===== src/rtl/ahb_arbiter_if.sv =====
// AHB arbiter request/grant bundle: masters drive requests and transfer status,
// the arbiter (slave modport) returns the one-hot grant, owner index and lock flag.
interface ahb_arbiter_if #(
  parameter int NUM_MASTERS = 4
);
  logic [NUM_MASTERS-1:0] hbusreq;
  logic [NUM_MASTERS-1:0] hlock;
  logic [1:0]             htrans;
  logic                   hready;
  logic [NUM_MASTERS-1:0] hgrant;
  logic [3:0]             hmaster;
  logic                   hmastlock;

  modport master (
    output hbusreq, hlock, htrans, hready,
    input  hgrant, hmaster, hmastlock
  );

  modport slave (
    input  hbusreq, hlock, htrans, hready,
    output hgrant, hmaster, hmastlock
  );
endinterface


===== src/rtl/ahb_arbiter.sv =====
// AHB bus arbiter with locked-transfer handling and burst protection.
// Fixed priority by default; define ARB_ROUND_ROBIN_EN for round-robin selection.
module ahb_arbiter #(
  parameter int NUM_MASTERS    = 4,
  parameter int DEFAULT_MASTER = 0
) (
  input  logic        hclk,
  input  logic        hreset,
  ahb_arbiter_if.slave bus
);

  typedef enum logic [1:0] {
    ST_ARB       = 2'd0,
    ST_LOCKED    = 2'd1,
    ST_LOCK_TAIL = 2'd2
  } state_t;

  localparam logic [1:0] HTRANS_BUSY = 2'b01;
  localparam logic [1:0] HTRANS_SEQ  = 2'b11;

  localparam logic [NUM_MASTERS-1:0] DEFAULT_GRANT =
    {{(NUM_MASTERS-1){1'b0}}, 1'b1} << DEFAULT_MASTER;
  localparam logic [3:0] DEFAULT_IDX = 4'(DEFAULT_MASTER);

  state_t                 r_state;
  logic [NUM_MASTERS-1:0] r_hgrant;
  logic [3:0]             r_hmaster;

  logic [NUM_MASTERS-1:0] w_winner;
  logic [3:0]             w_grant_idx;
  logic                   w_burst_cont;
  logic                   w_mastlock;
  logic                   w_lock_req;

  // An ongoing burst (SEQ/BUSY) must never lose the bus mid-transfer.
  assign w_burst_cont = (bus.htrans == HTRANS_SEQ) || (bus.htrans == HTRANS_BUSY);
  assign w_mastlock   = |(r_hgrant & bus.hlock);
  // A lock only counts when the owner also requests the bus.
  assign w_lock_req   = |(r_hgrant & bus.hlock & bus.hbusreq);

  always_comb begin
    // NOTE: every always_comb output gets a default first, otherwise a latch is inferred.
    w_grant_idx = '0;
    for (int i = 0; i < NUM_MASTERS; i++) begin
      if (r_hgrant[i]) w_grant_idx = w_grant_idx | 4'(i);
    end
  end

`ifdef ARB_ROUND_ROBIN_EN
  logic [3:0] r_rr_ptr;
  logic [3:0] w_winner_idx;
  logic       w_found;

  // Search from the slot after the last requesting winner, wrapping once.
  always_comb begin : rr_search
    int idx;
    w_winner     = DEFAULT_GRANT;
    w_winner_idx = DEFAULT_IDX;
    w_found      = 1'b0;
    idx          = 0;
    for (int k = 0; k < NUM_MASTERS; k++) begin
      idx = int'(r_rr_ptr) + 1 + k;
      if (idx >= NUM_MASTERS) idx = idx - NUM_MASTERS;
      if (!w_found && bus.hbusreq[idx]) begin
        w_found           = 1'b1;
        w_winner          = '0;
        w_winner[idx]     = 1'b1;
        w_winner_idx      = 4'(idx);
      end
    end
  end
`else
  // Lowest index wins; scanning downward lets the lowest requester overwrite last.
  always_comb begin
    w_winner = DEFAULT_GRANT;
    for (int i = NUM_MASTERS - 1; i >= 0; i--) begin
      if (bus.hbusreq[i]) begin
        w_winner    = '0;
        w_winner[i] = 1'b1;
      end
    end
  end
`endif

  // NOTE: sequential state uses non-blocking assignments so every register samples pre-edge values.
  always_ff @(posedge hclk) begin
    if (hreset) begin
      r_state   <= ST_ARB;
      r_hgrant  <= DEFAULT_GRANT;
      r_hmaster <= DEFAULT_IDX;
`ifdef ARB_ROUND_ROBIN_EN
      r_rr_ptr  <= '0;
`endif
    end else if (bus.hready) begin
      r_hmaster <= w_grant_idx;
      case (r_state)
        ST_ARB: begin
          if (w_lock_req) begin
            r_state <= ST_LOCKED;
          end else if (!w_burst_cont) begin
            r_hgrant <= w_winner;
`ifdef ARB_ROUND_ROBIN_EN
            if (w_found) r_rr_ptr <= w_winner_idx;
`endif
          end
        end
        ST_LOCKED: begin
          if (!w_mastlock) r_state <= ST_LOCK_TAIL;
        end
        // Grant is held one extra ready cycle to cover the last locked data phase.
        ST_LOCK_TAIL: r_state <= ST_ARB;
        default:      r_state <= ST_ARB;
      endcase
    end
  end

  assign bus.hgrant    = r_hgrant;
  assign bus.hmaster   = r_hmaster;
  assign bus.hmastlock = w_mastlock;

endmodule


===== src/flat_wrapper.sv =====
// flat-port wrapper written by rule: the top's interface ports become plain ports
module ahb_arbiter_flat 
#(
  parameter int NUM_MASTERS    = 4,
  parameter int DEFAULT_MASTER = 0
)
  (hclk, hreset, bus_hbusreq, bus_hlock, bus_htrans, bus_hready, bus_hgrant, bus_hmaster, bus_hmastlock);
  ahb_arbiter_if #(.NUM_MASTERS(NUM_MASTERS)) bus_i ();
  input  logic hclk;
  input  logic hreset;
  input wire logic [$bits(bus_i.hbusreq)-1:0] bus_hbusreq;
  input wire logic [$bits(bus_i.hlock)-1:0] bus_hlock;
  input wire logic [$bits(bus_i.htrans)-1:0] bus_htrans;
  input wire logic [$bits(bus_i.hready)-1:0] bus_hready;
  output wire logic [$bits(bus_i.hgrant)-1:0] bus_hgrant;
  output wire logic [$bits(bus_i.hmaster)-1:0] bus_hmaster;
  output wire logic [$bits(bus_i.hmastlock)-1:0] bus_hmastlock;
  assign bus_i.hbusreq = bus_hbusreq;
  assign bus_i.hlock = bus_hlock;
  assign bus_i.htrans = bus_htrans;
  assign bus_i.hready = bus_hready;
  assign bus_hgrant = bus_i.hgrant;
  assign bus_hmaster = bus_i.hmaster;
  assign bus_hmastlock = bus_i.hmastlock;
  ahb_arbiter #(.NUM_MASTERS(NUM_MASTERS), .DEFAULT_MASTER(DEFAULT_MASTER)) u_core (.hclk(hclk), .hreset(hreset), .bus(bus_i));
endmodule

===== config.mk =====
export PLATFORM = asap7
export DESIGN_NAME = ahb_arbiter_flat
export DESIGN_NICKNAME = d
export VERILOG_FILES = /design/src/rtl/ahb_arbiter_if.sv /design/src/rtl/ahb_arbiter.sv /design/src/flat_wrapper.sv
export SDC_FILE = /design/constraint.sdc
export NUM_CORES = 1
export LEC_CHECK = 0
export ABC_AREA = 1
export BUFFER_PORTS_ARGS = -buffer_cell BUFx2_ASAP7_75t_R
export CELL_PAD_IN_SITES_DETAIL_PLACEMENT = 1
export CELL_PAD_IN_SITES_GLOBAL_PLACEMENT = 2
export CORE_MARGIN = 2
export CORE_UTILIZATION = 28
export CORNER = TC
export DETAILED_ROUTE_END_ITERATION = 10
export PLACE_DENSITY = 0.72
export SYNTH_ARGS = -nofsm -noshare
export SYNTH_HDL_FRONTEND = slang
export SYNTH_SLANG_ARGS = --single-unit

===== constraint.sdc =====
# times in ps, capacitances in fF
create_clock -name hclk -period 190 [get_ports hclk]
set_clock_uncertainty 10 [all_clocks]
set_input_delay 28.5 -clock hclk [delete_from_list [all_inputs] [get_ports hclk]]
set_output_delay 28.5 -clock hclk [all_outputs]
set_load 2 [all_outputs]

===== asap7_excerpts/config.mk =====
# Some lines of asap7/config.mk
# The design's config.mk overrides what is set with ?=.
export DONT_USE_CELLS          = *x1p*_ASAP7* *xp*_ASAP7*
export DONT_USE_CELLS          += SDF* ICG*
export MIN_ROUTING_LAYER       ?= M2
export MIN_CLK_ROUTING_LAYER   ?= M4
export MAX_ROUTING_LAYER       ?= M7

===== asap7_excerpts/tech.lef =====
# Some lines of asap7/lef/asap7_tech_1x_201209.lef
LAYER M2
  TYPE ROUTING ;
  DIRECTION HORIZONTAL ;
  WIDTH 0.018 ;
  PITCH 0.045 0.036 ;
END M2
LAYER M3
  TYPE ROUTING ;
  DIRECTION VERTICAL ;
  PITCH 0.036 ;
  WIDTH 0.018 ;
END M3
LAYER M4
  TYPE ROUTING ;
  DIRECTION HORIZONTAL ;
  PITCH 0.048 ;
  WIDTH 0.024 ;
END M4
LAYER M5
  TYPE ROUTING ;
  DIRECTION VERTICAL ;
  PITCH 0.048 ;
  WIDTH 0.024 ;
END M5
LAYER M6
  TYPE ROUTING ;
  DIRECTION HORIZONTAL ;
  PITCH 0.064 ;
  WIDTH 0.032 ;
END M6
LAYER M7
  TYPE ROUTING ;
  DIRECTION VERTICAL ;
  PITCH 0.064 ;
  WIDTH 0.032 ;
  TYPE ROUTING ;
  DIRECTION VERTICAL ;
END M7
# Some lines of asap7/lef/asap7sc7p5t_28_R_1x_220121a.lef
SITE asap7sc7p5t
  CLASS CORE ;
  SIZE 0.054 BY 0.270 ;
END asap7sc7p5t

===== asap7_excerpts/setRC.tcl =====
# Some lines of asap7/setRC.tcl
# Resistance in kohm and capacitance in fF, per um of wire. Final timing uses extracted values instead.
set_layer_rc -layer M2 -resistance 4.62311E-02 -capacitance 1.84542E-01
set_layer_rc -layer M3 -resistance 3.63251E-02 -capacitance 1.53955E-01
set_layer_rc -layer M4 -resistance 2.03083E-02 -capacitance 1.89434E-01
set_layer_rc -layer M5 -resistance 1.93005E-02 -capacitance 1.71593E-01
set_layer_rc -layer M6 -resistance 1.18619E-02 -capacitance 1.76146E-01
set_layer_rc -layer M7 -resistance 1.25311E-02 -capacitance 1.47030E-01
set_wire_rc -signal -resistance 3.23151E-02 -capacitance 1.73323E-01
set_wire_rc -clock -resistance 5.13971E-02 -capacitance 1.44549E-01

===== asap7_excerpts/cells.lib =====
/* Parts of the Liberty data used for synthesis and timing (excerpt, values as in the source). It
   holds, for a selection of cell families, the type with the most total area after synthesis of run
   1. Some cells of the worst setup path after synthesis of run 1 are included. Some of that path's
   arcs have their delay table, in full. Further tables are examples, with their first few index
   points only. Units and nominal conditions, the same in each file, are given once. Everything else
   is left out. */
/* asap7/lib/NLDM/asap7sc7p5t_AO_RVT_TT_nldm_211120.lib.gz */
library (asap7sc7p5t_AO_RVT_TT_nldm_211120) {
  delay_model : table_lookup;
  capacitive_load_unit (1,ff);
  leakage_power_unit : "1pW";
  time_unit : "1ps";
  voltage_unit : "1V";
  nom_temperature : 25;
  nom_voltage : 0.7;
  operating_conditions (PVT_0P7V_25C) {
    process : 1;
    temperature : 25;
    voltage : 0.7;
  }
  cell (AOI21x1_ASAP7_75t_R) {
    area : 0.11664;
    leakage_power () {
      value : 126.959;
    }
    pin (Y) {
      direction : output;
      function : "(!A1 * !B) + (!A2 * !B)";
    }
    pin (A1) {
      direction : input;
      capacitance : 1.11252;
    }
    pin (A2) {
      direction : input;
      capacitance : 0.963289;
    }
    pin (B) {
      direction : input;
      capacitance : 1.13437;
    }
  }
}
/* asap7/lib/NLDM/asap7sc7p5t_INVBUF_RVT_TT_nldm_220122.lib.gz */
library (asap7sc7p5t_INVBUF_RVT_TT_nldm_211120) {
  lu_table_template (delay_template_7x7_x1) {
    variable_1 : input_net_transition;
    variable_2 : total_output_net_capacitance;
  }
  cell (INVx5_ASAP7_75t_R) {
    area : 0.10206;
    pin (Y) {
      direction : output;
      function : "!A";
      timing () {
        related_pin : "A";
        timing_sense : negative_unate;
        timing_type : combinational;
        cell_rise (delay_template_7x7_x1) {
          index_1 ("5, 10, 20, 40, 80, 160, 320");
          index_2 ("2.88, 5.76, 11.52, 23.04, 46.08, 92.16, 184.32");
          values ( \
            "6.07699, 8.45419, 13.1242, 22.3235, 40.7127, 77.4912, 151.029", \
            "7.86283, 10.3003, 14.9342, 24.1647, 42.5164, 79.2894, 152.796", \
            "10.396, 13.6322, 18.6898, 27.8159, 46.337, 83.1016, 156.507", \
            "13.8627, 18.4145, 25.2708, 35.5422, 53.9914, 90.9095, 164.131", \
            "18.6264, 24.9926, 34.5325, 48.3537, 69.0768, 105.724, 178.865", \
            "25.1195, 33.8131, 47.0481, 66.3447, 94.802, 136.269, 209.942", \
            "34.117, 45.9041, 64.0148, 91.1463, 129.657, 187.087, 271.032" \
          );
        }
      }
    }
    pin (A) {
      direction : input;
      capacitance : 2.90749;
    }
  }
}
/* asap7/lib/NLDM/asap7sc7p5t_SEQ_RVT_TT_nldm_220123.lib */
library (asap7sc7p5t_SEQ_RVT_TT_nldm_220123) {
  lu_table_template (delay_template_7x7) {
    variable_1 : input_net_transition;
    variable_2 : total_output_net_capacitance;
  }
  power_lut_template (passive_power_template_7x1) {
    variable_1 : input_transition_time;
  }
  cell (DFFHQNx1_ASAP7_75t_R) {
    area : 0.2916;
    leakage_power () {
      value : 229.737;
    }
    pin (QN) {
      direction : output;
      function : "IQN";
      timing () {
        related_pin : "CLK";
        timing_sense : non_unate;
        timing_type : rising_edge;
        cell_fall (delay_template_7x7) {
          index_1 ("5, 10, 20, 40, 80, 160, 320");
          index_2 ("0.72, 1.44, 2.88, 5.76, 11.52, 23.04, 46.08");
          values ( \
            "45.3965, 50.6291, 58.9449, 71.3712, 92.0028, 130.155, 205.035", \
            "47.1353, 52.3665, 60.6831, 73.1098, 93.7363, 131.906, 206.78", \
            "50.4067, 55.6394, 63.9543, 76.3841, 97.0178, 135.181, 210.049", \
            "56.0443, 61.2689, 69.5821, 82.014, 102.663, 140.816, 215.688", \
            "63.7522, 69.0054, 77.3232, 89.7627, 110.403, 148.556, 223.446", \
            "74.2208, 79.4393, 87.7537, 100.194, 120.85, 159.017, 233.905", \
            "88.24, 93.4425, 101.744, 114.199, 134.848, 173.039, 247.907" \
          );
        }
      }
    }
    pin (CLK) {
      direction : input;
      capacitance : 0.474736;
      internal_power () {
        when : "(!D * !QN)";
        fall_power (passive_power_template_7x1) {
          index_1 ("5, 10");
          values ( \
            "0.573837, 0.570405" \
          );
        }
      }
    }
    pin (D) {
      direction : input;
      capacitance : 0.558822;
    }
    ff (IQN,IQNN) {
      clocked_on : "CLK";
      next_state : "!D";
    }
  }
}
/* asap7/lib/NLDM/asap7sc7p5t_SIMPLE_RVT_TT_nldm_211120.lib.gz */
library (asap7sc7p5t_SIMPLE_RVT_TT_nldm_211120) {
  lu_table_template (delay_template_7x7_x1) {
    variable_1 : input_net_transition;
    variable_2 : total_output_net_capacitance;
  }
  power_lut_template (power_template_7x7_x1) {
    variable_1 : input_transition_time;
    variable_2 : total_output_net_capacitance;
  }
  cell (NAND2x1_ASAP7_75t_R) {
    area : 0.08748;
    leakage_power () {
      value : 91.2355;
    }
    pin (Y) {
      direction : output;
      function : "(!A) + (!B)";
      internal_power () {
        related_pin : "B";
        rise_power (power_template_7x7_x1) {
          index_1 ("5, 10");
          index_2 ("0.72, 1.44, 2.88");
          values ( \
            "0.193895, 0.201608, 0.207855", \
            "0.186267, 0.19231, 0.1993" \
          );
        }
      }
    }
    pin (A) {
      direction : input;
      capacitance : 0.990183;
    }
    pin (B) {
      direction : input;
      capacitance : 0.990331;
    }
  }
  cell (NAND3x1_ASAP7_75t_R) {
    area : 0.16038;
    pin (Y) {
      direction : output;
      function : "(!A) + (!B) + (!C)";
      timing () {
        related_pin : "A";
        timing_sense : negative_unate;
        timing_type : combinational;
        cell_fall (delay_template_7x7_x1) {
          index_1 ("5, 10, 20, 40, 80, 160, 320");
          index_2 ("0.72, 1.44, 2.88, 5.76, 11.52, 23.04, 46.08");
          values ( \
            "7.00636, 9.10444, 13.1814, 21.2321, 37.3035, 69.4216, 133.634", \
            "8.51117, 10.5822, 14.6369, 22.7354, 38.8542, 70.974, 135.207", \
            "10.548, 13.2876, 17.7969, 25.8329, 41.9126, 73.9065, 138.127", \
            "13.0771, 16.8545, 22.8364, 32.2364, 48.2353, 80.3468, 144.316", \
            "15.7842, 20.8201, 29.0211, 41.6064, 60.9784, 93.1158, 156.771", \
            "18.0576, 25.0637, 36.195, 53.3133, 79.241, 117.729, 181.637", \
            "19.0048, 28.351, 43.2832, 66.4655, 101.282, 153.941, 232.671" \
          );
        }
      }
    }
    pin (A) {
      direction : input;
      capacitance : 1.29358;
    }
    pin (B) {
      direction : input;
      capacitance : 1.26033;
    }
    pin (C) {
      direction : input;
      capacitance : 1.208;
    }
  }
}

# Word-level counts from Yosys, hierarchy flattened
# Cells that the tools add are included.
dict set report classes {
  n_eq_ne 5
  muxes 10
  bitwise 4
  reduce_logical 6
}
# op n
set ops {}
lappend ops {{$mux W4} 4}
lappend ops {{$and A4 B4 Y4} 2}
lappend ops {{$mux W2} 4}
lappend ops {{$reduce_or A4 Y1} 2}
lappend ops {{$eq A2 B1 Y1 const B} 2}
lappend ops {{$pmux W2 S2} 1}
lappend ops {{$reduce_and A4 Y1} 1}
lappend ops {{$reduce_and A3 Y1} 1}
lappend ops {{$eq A2 B2 Y1 const B} 1}
lappend ops {{$logic_not A2 Y1} 1}
lappend ops {{$ne A2 B1 Y1 const B} 1}
lappend ops {{$ne A2 B2 Y1 const B} 1}
lappend ops {{$not A1 Y1} 2}
lappend ops {{$logic_or A1 B1 Y1} 1}
lappend ops {{$mux W1} 1}
dict set report word_totals {
  ff_bits 10
  elab_cells 28
}

# Logic depth before layout (Yosys ltp)
# Gate-level depths: netlist of run 1.
dict set report logic_depth {
  depth_word 5
  mapped_depth 8
  ltp_nobuf 8
}

# Least setup slack after synthesis of run 1
# OpenSTA, ideal clock, no wires.
dict set report synth_timing {
  kind {reg-to-reg}
  start {register u_core.r_hgrant[3], in the netlist u_core.bus.hgrant[3]}
  end {register u_core.r_hgrant[0], in the netlist u_core.bus.hgrant[0]}
  arrival_time_ps 187.1
  required_ps 159.9
  path_slack_ps -27.2
  stages_incl_launch_ff 7
  n_path_buf 0
  synth_period_minus_slack_ps 217.2
  path_cell_list {DFFHQNx1 > INVx5 > NAND3x1 > NAND3x2 > NOR2x2 > AO21x2 > NAND2x2}
}
dict set report synth_via {
  elab_chain_len 5
}
# item line_no
set synth_rtl {}
lappend synth_rtl {{from (decl)} ahb_arbiter.sv:26} ;# logic [NUM_MASTERS-1:0] r_hgrant;
lappend synth_rtl {{from (signal assigned)} ahb_arbiter.sv:101} ;# r_hgrant <= w_winner;
lappend synth_rtl {{$and A4 B4 Y4 (2 in a row)} ahb_arbiter.sv:39} ;# assign w_lock_req = |(r_hgrant & bus.hlock & bus.hbusreq);
lappend synth_rtl {{$reduce_or A4 Y1} ahb_arbiter.sv:39}
lappend synth_rtl {{$not A1 Y1 (no source line)} n/a}
lappend synth_rtl {{$reduce_and A4 Y1 (no source line)} n/a}
# Every way passes these cells.
# A chain may end at the register's enable or synchronous reset.

# Worst setup path after layout of run 1
dict set report layout_timing {
  start {register u_core.r_hgrant[2], in the netlist u_core.bus.hgrant[2]}
  end {output port bus_hmastlock}
}
dict set report layout_via {
  elab_chain_len 2
}
# item line_no
set layout_rtl {}
lappend layout_rtl {{$and A4 B4 Y4} ahb_arbiter.sv:37} ;# assign w_mastlock = |(r_hgrant & bus.hlock);
lappend layout_rtl {{$reduce_or A4 Y1} ahb_arbiter.sv:37}
lappend layout_rtl {{to (decl)} flat_wrapper.sv:17} ;# output wire logic [$bits(bus_i.hmastlock)-1:0] bus_hmastlock;
# Every way passes these cells.

# Cells and area after synthesis of run 1, for the excerpt's cell types
# cell n area_um2
set synth_cell_usage {}
lappend synth_cell_usage {DFFHQNx1 8 2.333}
lappend synth_cell_usage {NAND2x1 10 0.875}
lappend synth_cell_usage {AOI21x1 7 0.816}
lappend synth_cell_usage {NAND3x1 4 0.642}
lappend synth_cell_usage {INVx5 3 0.306}
lappend synth_cell_usage {{other types (21)} 56 5.365}
lappend synth_cell_usage {total 88 10.337}

# Slew, load and delay along the worst setup path after synthesis of run 1
# OpenSTA, ideal clock, no wires.
dict set report synth_launch {
  kind {reg-to-reg}
  launch_clock_arrival_ps 0.0
}
# cell arc edge_in_out input_transition_ps output_load_fF cell_delay_ps t_out_ps
set synth_arcs {}
lappend synth_arcs {DFFHQNx1 {CLK to QN} {rise to fall} 0.0 2.91 57.3 57.3}
lappend synth_arcs {INVx5 {A to Y} {fall to rise} 35.2 7.78 19.5 76.8}
lappend synth_arcs {NAND3x1 {A to Y} {rise to fall} 22.6 4.06 21.8 98.6}
lappend synth_arcs {NAND3x2 {B to Y} {fall to rise} 31.9 4.71 29.0 127.6}
lappend synth_arcs {NOR2x2 {B to Y} {rise to fall} 36.8 2.74 18.6 146.2}
lappend synth_arcs {AO21x2 {A1 to Y} {fall to fall} 19.0 1.85 29.6 175.8}
lappend synth_arcs {NAND2x2 {A to Y} {fall to rise} 13.1 0.56 11.3 187.1}
dict set report synth_path_end {
  arrival_time_ps 187.1
  required_ps 159.9
  path_slack_ps -27.2
}

==> results of run 1 <==
-- final cells by class --
type	count	area share, %
Clock buffer	3	1.38
Inverter	21	8.09
Multi-Input combinational cell	55	42.1
Sequential cell	8	14.7
Tap cell	42	7.72
Tie cell	2	0.551
Timing Repair Buffer	42	25.5
-- path summary, 6_finish.rpt --
check,from,endpoint,slack [ps],cells after the start
min,hreset,u_core.bus.hgrant[3],3,2
max reg2reg,u_core.bus.hgrant[0],u_core.r_state[0],-25,9
min reg2reg,u_core.bus.hgrant[0],u_core.bus.hgrant[0],66,2
max,u_core.bus.hgrant[2],bus_hmastlock,-29,5
-- where the power goes --
| group | switching, W | internal, W | leakage, nW | total, W |
|---|---|---|---|---|
| Combinational | 0.0000304 | 0.0000251 | 14.6 | 0.0000555 |
| Clock | 0.0000170 | 0.0000162 | 0.205 | 0.0000332 |
| Sequential | 0.00000148 | 0.0000528 | 1.77 | 0.0000543 |
| Total | 0.0000489 | 0.0000940 | 16.5 | 0.000143 |
-- layer usage --
metal | vias to the layer above | global-route usage, %
M2 | 396 | 5.41
M1 | 355 | -
M3 | 24 | 7.08
M6 | 0 | 0
M5 | 0 | 1.20
M4 | 15 | 1.73
M7 | - | 0
-- kinds of logic after synthesis --
kind of cell           Yosys count
other                            1
DFF                              8
and+or+nand+nor                 35
buffers and inverters           24
AOI/OAI and AO/OA               20
-- synth_stat cells (all sizes together) --
master,number,area [um^2]
NOR3,1,0.292
BUF,3,0.262
NAND2,12,1.17
OAI21,7,0.816
DFFHQN,8,2.33
AO21,2,0.190
TIELO,1,0.0437
NAND3,5,0.933
OR3,2,0.175
OA211,2,0.233
AND2,2,0.175
AND3,2,0.175
AOI21,7,0.816
AOI22,2,0.292
NOR2,10,1.05
OR4,1,0.102
INV,21,1.28
-- registers in the layout, indices dropped and copies added (netlist names) --
signal and flops:
u_core.bus.hmaster 2, u_core.r_state 2, u_core.bus.hgrant 4
-- timing repair --
action                                  CTS  global route
pin swaps                                 3             9
setup buffers                             7             1
hold buffers                              0             0
gates resized for setup                  19             5
endpoints found under the setup margin   11            13
-- cells in the final DEF, fill, tap and decap left out, types with 3 or more instances in the layout --
| cell | count |
|---|---|
| BUFx3 | 19 |
| BUFx2 | 16 |
| INVx1 | 14 |
| NAND2x1 | 10 |
| BUFx6f | 9 |
| DFFHQNx1 | 8 |
| NOR2x1 | 7 |
| OAI21x1 | 7 |
| AOI21x1 | 7 |
| INVx5 | 3 |
| NOR2x2 | 3 |
| NAND3x2 | 3 |
-- through the flow --
step	utilization, %	instances	cell area, um^2	setup TNS (ps)
4_1_cts	46.0	173	15.6	-208
3_5_place_dp	42.0	163	14.3	-121
2_1_floorplan	-	89	10.5	-115
6_report	46.7	173	15.9	-204
5_1_grt	46.7	173	15.9	-293
3_3_place_gp	42.0	163	14.3	-115
==> run summary, run 1 <==
M4 WL: 17 um
Share of the synthesized area in compound gates (AO/OA/AOI/OAI): 22.7%
Peak supply drop: 2.90 mV
Synthesized instance count: 88
Bufs on Longest Clock Path: 2
Per-cell routed wire length: 1.39 um
Maximum number of pins on one net before global-route repair: 8
Number of inserted diodes: 0
Maximum single-stage delay on the critical path: 64 ps
Slowest CP cell: DFFHQNx1
Simple-gate portion of the synthesized area: 39.4%
Worst-Skew Late Latency: 38 ps
Die Y-Extent: 10.1 um
Net count reported at finish: 146
Proportion of layout cells with a drive suffix above 1: 50.4%
Synthesized flop and latch total: 8
Port buffer count: 18
Starting density of the core: 30.4%
Signal arrival time at the worst endpoint: 181 ps
Drt via density: 4.57
Unrepaired setup endpoints after global routing: true
Leakage power: 16.5 nW
Clock-pin slew of the registers on the worst-case setup and hold paths: 17 ps
Core region area: 34.0 um^2
Max Fclk: 4.56 GHz
Data required time at the worst endpoint: 152 ps
Routability congestion estimate: 0.469
Outcome: finished, violations left
Full die area: 102 um^2
Synthesis-to-finish area growth: 53.5%
First-pass GRT wire length: 404 um
Overall power of the completed layout: 0.000143 W
FILL cells: 255
I/O Pins: 22
Total length of routed M3 wires: 127 um
Highest metal layer used by the detailed router: M5
Fraction of synthesized cell area in xor and xnor cells: 0%
Period Utilization, post-route: 115%
Area of the multi-input gates: 6.68 um^2
Max cap viols: 0
Worst setup SP type: flop
Synth Cell Area: 10.3 um^2
Capturing element type of the critical path: primary output
Mean Syn Cell Area: 0.117 um^2
Actual slew at the worst max-slew pin: 51.9 ps
Sink count of the clock tree: 8
Final min period: 219 ps
Violations in the final reports: negative setup slack
Post-synthesis adder-cell area fraction: 0%
Seq/Total Area, Yosys: 22.6%
Worst hold slack across all endpoints: 3.00 ps
Horizontal extent of the die: 10.1 um
Main combinational cell family by area after synthesis: simple AND/OR/NAND/NOR gates
GRT Resource Usage Total: 3.18%
Iteration-0 DRC count of the detailed router: 1
Number of global-route vias before repair: 894
Overall via count from detail_route: 790
Final Max Tran Viols: 0
Pre-CTS worst setup slack: -23.6 ps
HPWL after detailed placement: 220 um
Number of buffers inserted during clock tree synthesis: 3
Sequential cell area in the final layout: 2.33 um^2
H-tree lvl count: 1
Count of endpoints failing hold in the final timing report: 0
Standard-cell rows: 21
DRT Wirelength: 240 um
Clock tree from TritonCTS: done
Setup violations, final: 13
Post-synth cell types: 26
Synthesis warning total: 1
Type of the most critical hold path: in -> reg
Drc violations: 0
Number of buffer and inverter stages on the critical path: 3
Cell area power density: 9010 mW/mm^2
CTS root buffer: BUFx2
CP Class: reg -> out
Top delay family on crit path: flip-flops
M2 Wirelength: 83 um
Relative slew margins: 83.8%
Crit Path Max Fanout: 2
Final Worst Setup Slack: -29.3 ps
Remaining antenna violation count: 0
First-pass iteration count of the detailed router: 2
Crit path cell chain: INVx5, BUFx6f, AOI22x1, NAND2x1, BUFx3
Final global-route overflow total: 0
(Power assumes the default switching activity.)
==> run 2: changes to the inputs <==
--- a/config.mk
+++ b/config.mk
@@ -5,15 +5,14 @@
 export SDC_FILE = /design/constraint.sdc
 export NUM_CORES = 1
 export LEC_CHECK = 0
-export ABC_AREA = 1
 export BUFFER_PORTS_ARGS = -buffer_cell BUFx2_ASAP7_75t_R
 export CELL_PAD_IN_SITES_DETAIL_PLACEMENT = 1
 export CELL_PAD_IN_SITES_GLOBAL_PLACEMENT = 2
 export CORE_MARGIN = 2
-export CORE_UTILIZATION = 28
+export CORE_UTILIZATION = 25
 export CORNER = TC
 export DETAILED_ROUTE_END_ITERATION = 10
-export PLACE_DENSITY = 0.72
+export PLACE_DENSITY = 0.71
 export SYNTH_ARGS = -nofsm -noshare
 export SYNTH_HDL_FRONTEND = slang
 export SYNTH_SLANG_ARGS = --single-unit
==> run summary, run 2 <==
Core region area: 27.1 um^2 (-20%)
Violations in the final reports: negative setup slack
Hold-fix buffer count after cts: 0 (unchanged)
Yosys top cell area share: 32.4% (+9.8 points)
Switching power summed over all nets: 0.0000347 W (-29%)
Synthesis warning total: 1 (unchanged)
Horizontal extent of the die: 9.37 um (-7.0%)
Routability congestion estimate: 0.482 (+2.7%)
FILL cells: 200 (-22%)
I/O Pins: 22 (unchanged)
Cells taking the most area after synthesis: DFFHQNx1 32%, INVx1 7.3%, OAI21x1 6.5%
CTS root buffer: BUFx2
Mean Syn Cell Area: 0.114 um^2 (-2.7%)
HPWL after detailed placement: 176 um (-20%)
Net count reported at finish: 113 (-23%)
Net switching share of the total power: 28.4% (-5.8 points)
Synthesized flop and latch total: 8 (unchanged)
Signal arrival time at the worst endpoint: 268 ps (+87 ps)
Final Max Tran Viols: 0 (unchanged)
Maximum number of pins on one net before global-route repair: 11 (+3)
Peak supply drop: 3.59 mV (+24%)
Final cell count without fillers: 136 (-21%)
Leakage power: 12.4 nW (-25%)
Hold Crit Start: hreset
List of most frequent post-synthesis cells: 12 x INVx1, 8 x DFFHQNx1
H-tree lvl count: 1 (unchanged)
Crit Path Max Fanout: 6 (+4)
Proportion of layout cells with a drive suffix above 1: 53.1% (+2.7 points)
Number of flip-flops under the largest register name: 4 (unchanged)
Iteration-0 DRC count of the detailed router: 3 (+2)
Sink count of the clock tree: 8 (unchanged)
Full die area: 87.7 um^2 (-14%)
Layout Cell Area excl Fill: 11.7 um^2 (-26%)
Bufs on Longest Clock Path: 2 (unchanged)
Number of buffer and inverter stages on the critical path: 1 (-2)
Final global-route overflow total: 0 (unchanged)
Number of global-route vias before repair: 728 (-19%)
Number of inserted diodes: 0 (unchanged)
Synthesis-to-finish area growth: 62.1%
Worst r2r src: u_core.bus.hgrant[3]
Worst-Skew Late Latency: 38 ps (about the same)
Max cap viols: 0 (unchanged)
Seq/Total Area, Yosys: 32.4% (+9.8 points)
DRT Wirelength: 202 um (-16%)
Max Fclk: 3.96 GHz (-13%)
Post-synth cell types: 22 (-15%)
Final min period: 252 ps (+33.0 ps)
Part of the total power dissipated in the clock network: 27.7% (+4.5 points)
Worst path most repeated cell: OR5x1
CP Class: reg -> reg
Starting density of the core: 26.5% (-3.9 points)
Top delay family on crit path: simple AND/OR/NAND/NOR gates
Per-cell routed wire length: 1.49 um (+7.1%)
Placed instance area: 10.7 um^2 (-25%)
Area of the multi-input gates: 3.83 um^2 (-43%)
Synthesized instance count: 63 (-28%)
GRT Resource Usage Total: 2.99% (-0.20 points)
Die Y-Extent: 9.37 um (-7.0%)
Final Worst Setup Slack: -62.3 ps (-33.0 ps)
Worst setup SP type: flop
Sequential cell area in the final layout: 2.33 um^2 (unchanged)
Most frequent cells in the layout: 16 x BUFx2, 15 x BUFx3, 10 x INVx1, 8 x DFFHQNx1, 7 x BUFx6f
Portion of total power attributed to combinational logic: 28.0% (-11 points)
Maximum single-stage delay on the critical path: 64 ps (about the same)
Drc violations: 0 (unchanged)
Slowest CP cell: DFFHQNx1
Synth Cell Area: 7.20 um^2 (-30%)
Part of the power in registers: 44.2% (+6.2 points)
First-pass GRT wire length: 326 um (-19%)
Standard-cell rows: 19 (-9.5%)
Outcome: finished, violations left
Port buffer count: 18 (unchanged)
Clock tree from TritonCTS: done
Slack of the worst reg-to-reg path: -62 ps (-37 ps)
Actual slew at the worst max-slew pin: 44.7 ps (-7.21 ps)
Type of the most critical hold path: in -> reg
Most frequent standard cell in the layout excluding fill and tap cells: BUFx2
Cell area power density: 10500 mW/mm^2 (+16%)
Cell Int Power: 0.0000874 W (-7.1%)
Capturing element type of the critical path: flop
Critical path launch point: u_core.bus.hgrant[3]
Relative slew margins: 86.0% (+2.3 points)
Overall via count from detail_route: 692 (-12%)
Worst hold slack across all endpoints: 5.26 ps (+2.26 ps)
Setup violations, final: 8 (-5)
First-pass iteration count of the detailed router: 2 (unchanged)
Count of endpoints failing hold in the final timing report: 0 (unchanged)
Period Utilization, post-route: 133% (+17 points)
Number of buffers inserted during clock tree synthesis: 3 (unchanged)
Remaining antenna violation count: 0 (unchanged)
Most frequent cell after synthesis: INVx1
Dpl cells: 131 (-20%)
Proportion of register bits with asynchronous set or reset after synthesis: 0% (unchanged)
Unrepaired setup endpoints after global routing: true
Data required time at the worst endpoint: 206 ps (+54 ps)
Most instantiated flip-flop cell in the synthesis netlist: DFFHQNx1
Drt via density: 5.09 (+11%)
Clock-pin slew of the registers on the worst-case setup and hold paths: 16 ps (about the same)
Cell taking the most area after synthesis: DFFHQNx1
Crit path cell chain: INVx4, AO33x2, OR5x1, OR5x1, AOI21x1
[run 2: cells by family after synthesis]
family / share of synthesized area [%]
flip-flops: 32.4
other: 0.607
buffers and inverters: 15.4
AO/OA/AOI/OAI: 19.4
AND/OR/NAND/NOR: 32.2
[run 2: per-layer routing]
| layer | vias up | wire length [um] | global-route usage, % |
|---|---|---|---|
| M1 | 283 | - | - |
| M2 | 357 | 70 | 4.92 |
| M3 | 30 | 97 | 5.88 |
| M4 | 22 | 16 | 2.13 |
| M5 | 0 | 16 | 1.78 |
| M6 | 0 | 0 | 0 |
| M7 | - | 0 | 0 |
[run 2: path summary, 6_finish.rpt]
path	endpoint	depth (start not counted)
worst max-delay path	u_core.bus.hgrant[2]	5
worst max register to register	u_core.bus.hgrant[2]	5
worst min-delay path	u_core.bus.hgrant[2]	2
worst min register to register	u_core.bus.hmaster[0]	1
[run 2: worst reg2reg max path, stage delays in order, from the launching register on]
cell and delay [ps]:
DFFHQNx1 64, INVx4 10, AO33x2 37, OR5x1 54
OR5x1 52, AOI21x1 13
[run 2: layout make-up]
| cell class | instances | share of cell area (%) |
|---|---|---|
| tap | 38 | 9.49 |
| timing repair buffer | 36 | 29.1 |
| tie | 2 | 0.749 |
| inverter | 14 | 5.99 |
| sequential | 8 | 20.0 |
| multi-input combinational | 35 | 32.8 |
| clock buffer | 3 | 1.87 |
[run 2: power groups by stage]
stage          logic (W)  clock network [W]  registers (W)
3_3_place_gp   0.0000316                  0      0.0000556
5_1_grt        0.0000361          0.0000362      0.0000541
3_5_place_dp   0.0000317                  0      0.0000556
4_1_cts        0.0000334          0.0000347      0.0000540
2_1_floorplan  0.0000184                  0      0.0000555
6_report       0.0000342          0.0000338      0.0000540
[run 2: repair_timing]
action	4_1_cts	5_1_grt
endpoints found under the setup margin	9	11
resized for setup	10	9
pin swaps	4	0
cloned	0	0
setup buffers	1	2
[run 2: stage by stage]
stage | utilization (%) | worst slack, ps | power [W] | TNS (ps)
2_1_floorplan | - | -76.3 | 0.0000739 | -341
3_3_place_gp | 39.3 | -63.2 | 0.0000871 | -341
3_5_place_dp | 39.3 | -66.1 | 0.0000873 | -350
4_1_cts | 41.7 | -62.2 | 0.000122 | -381
5_1_grt | 43.0 | -67.6 | 0.000126 | -422
6_report | 43.0 | -62.3 | 0.000122 | -377
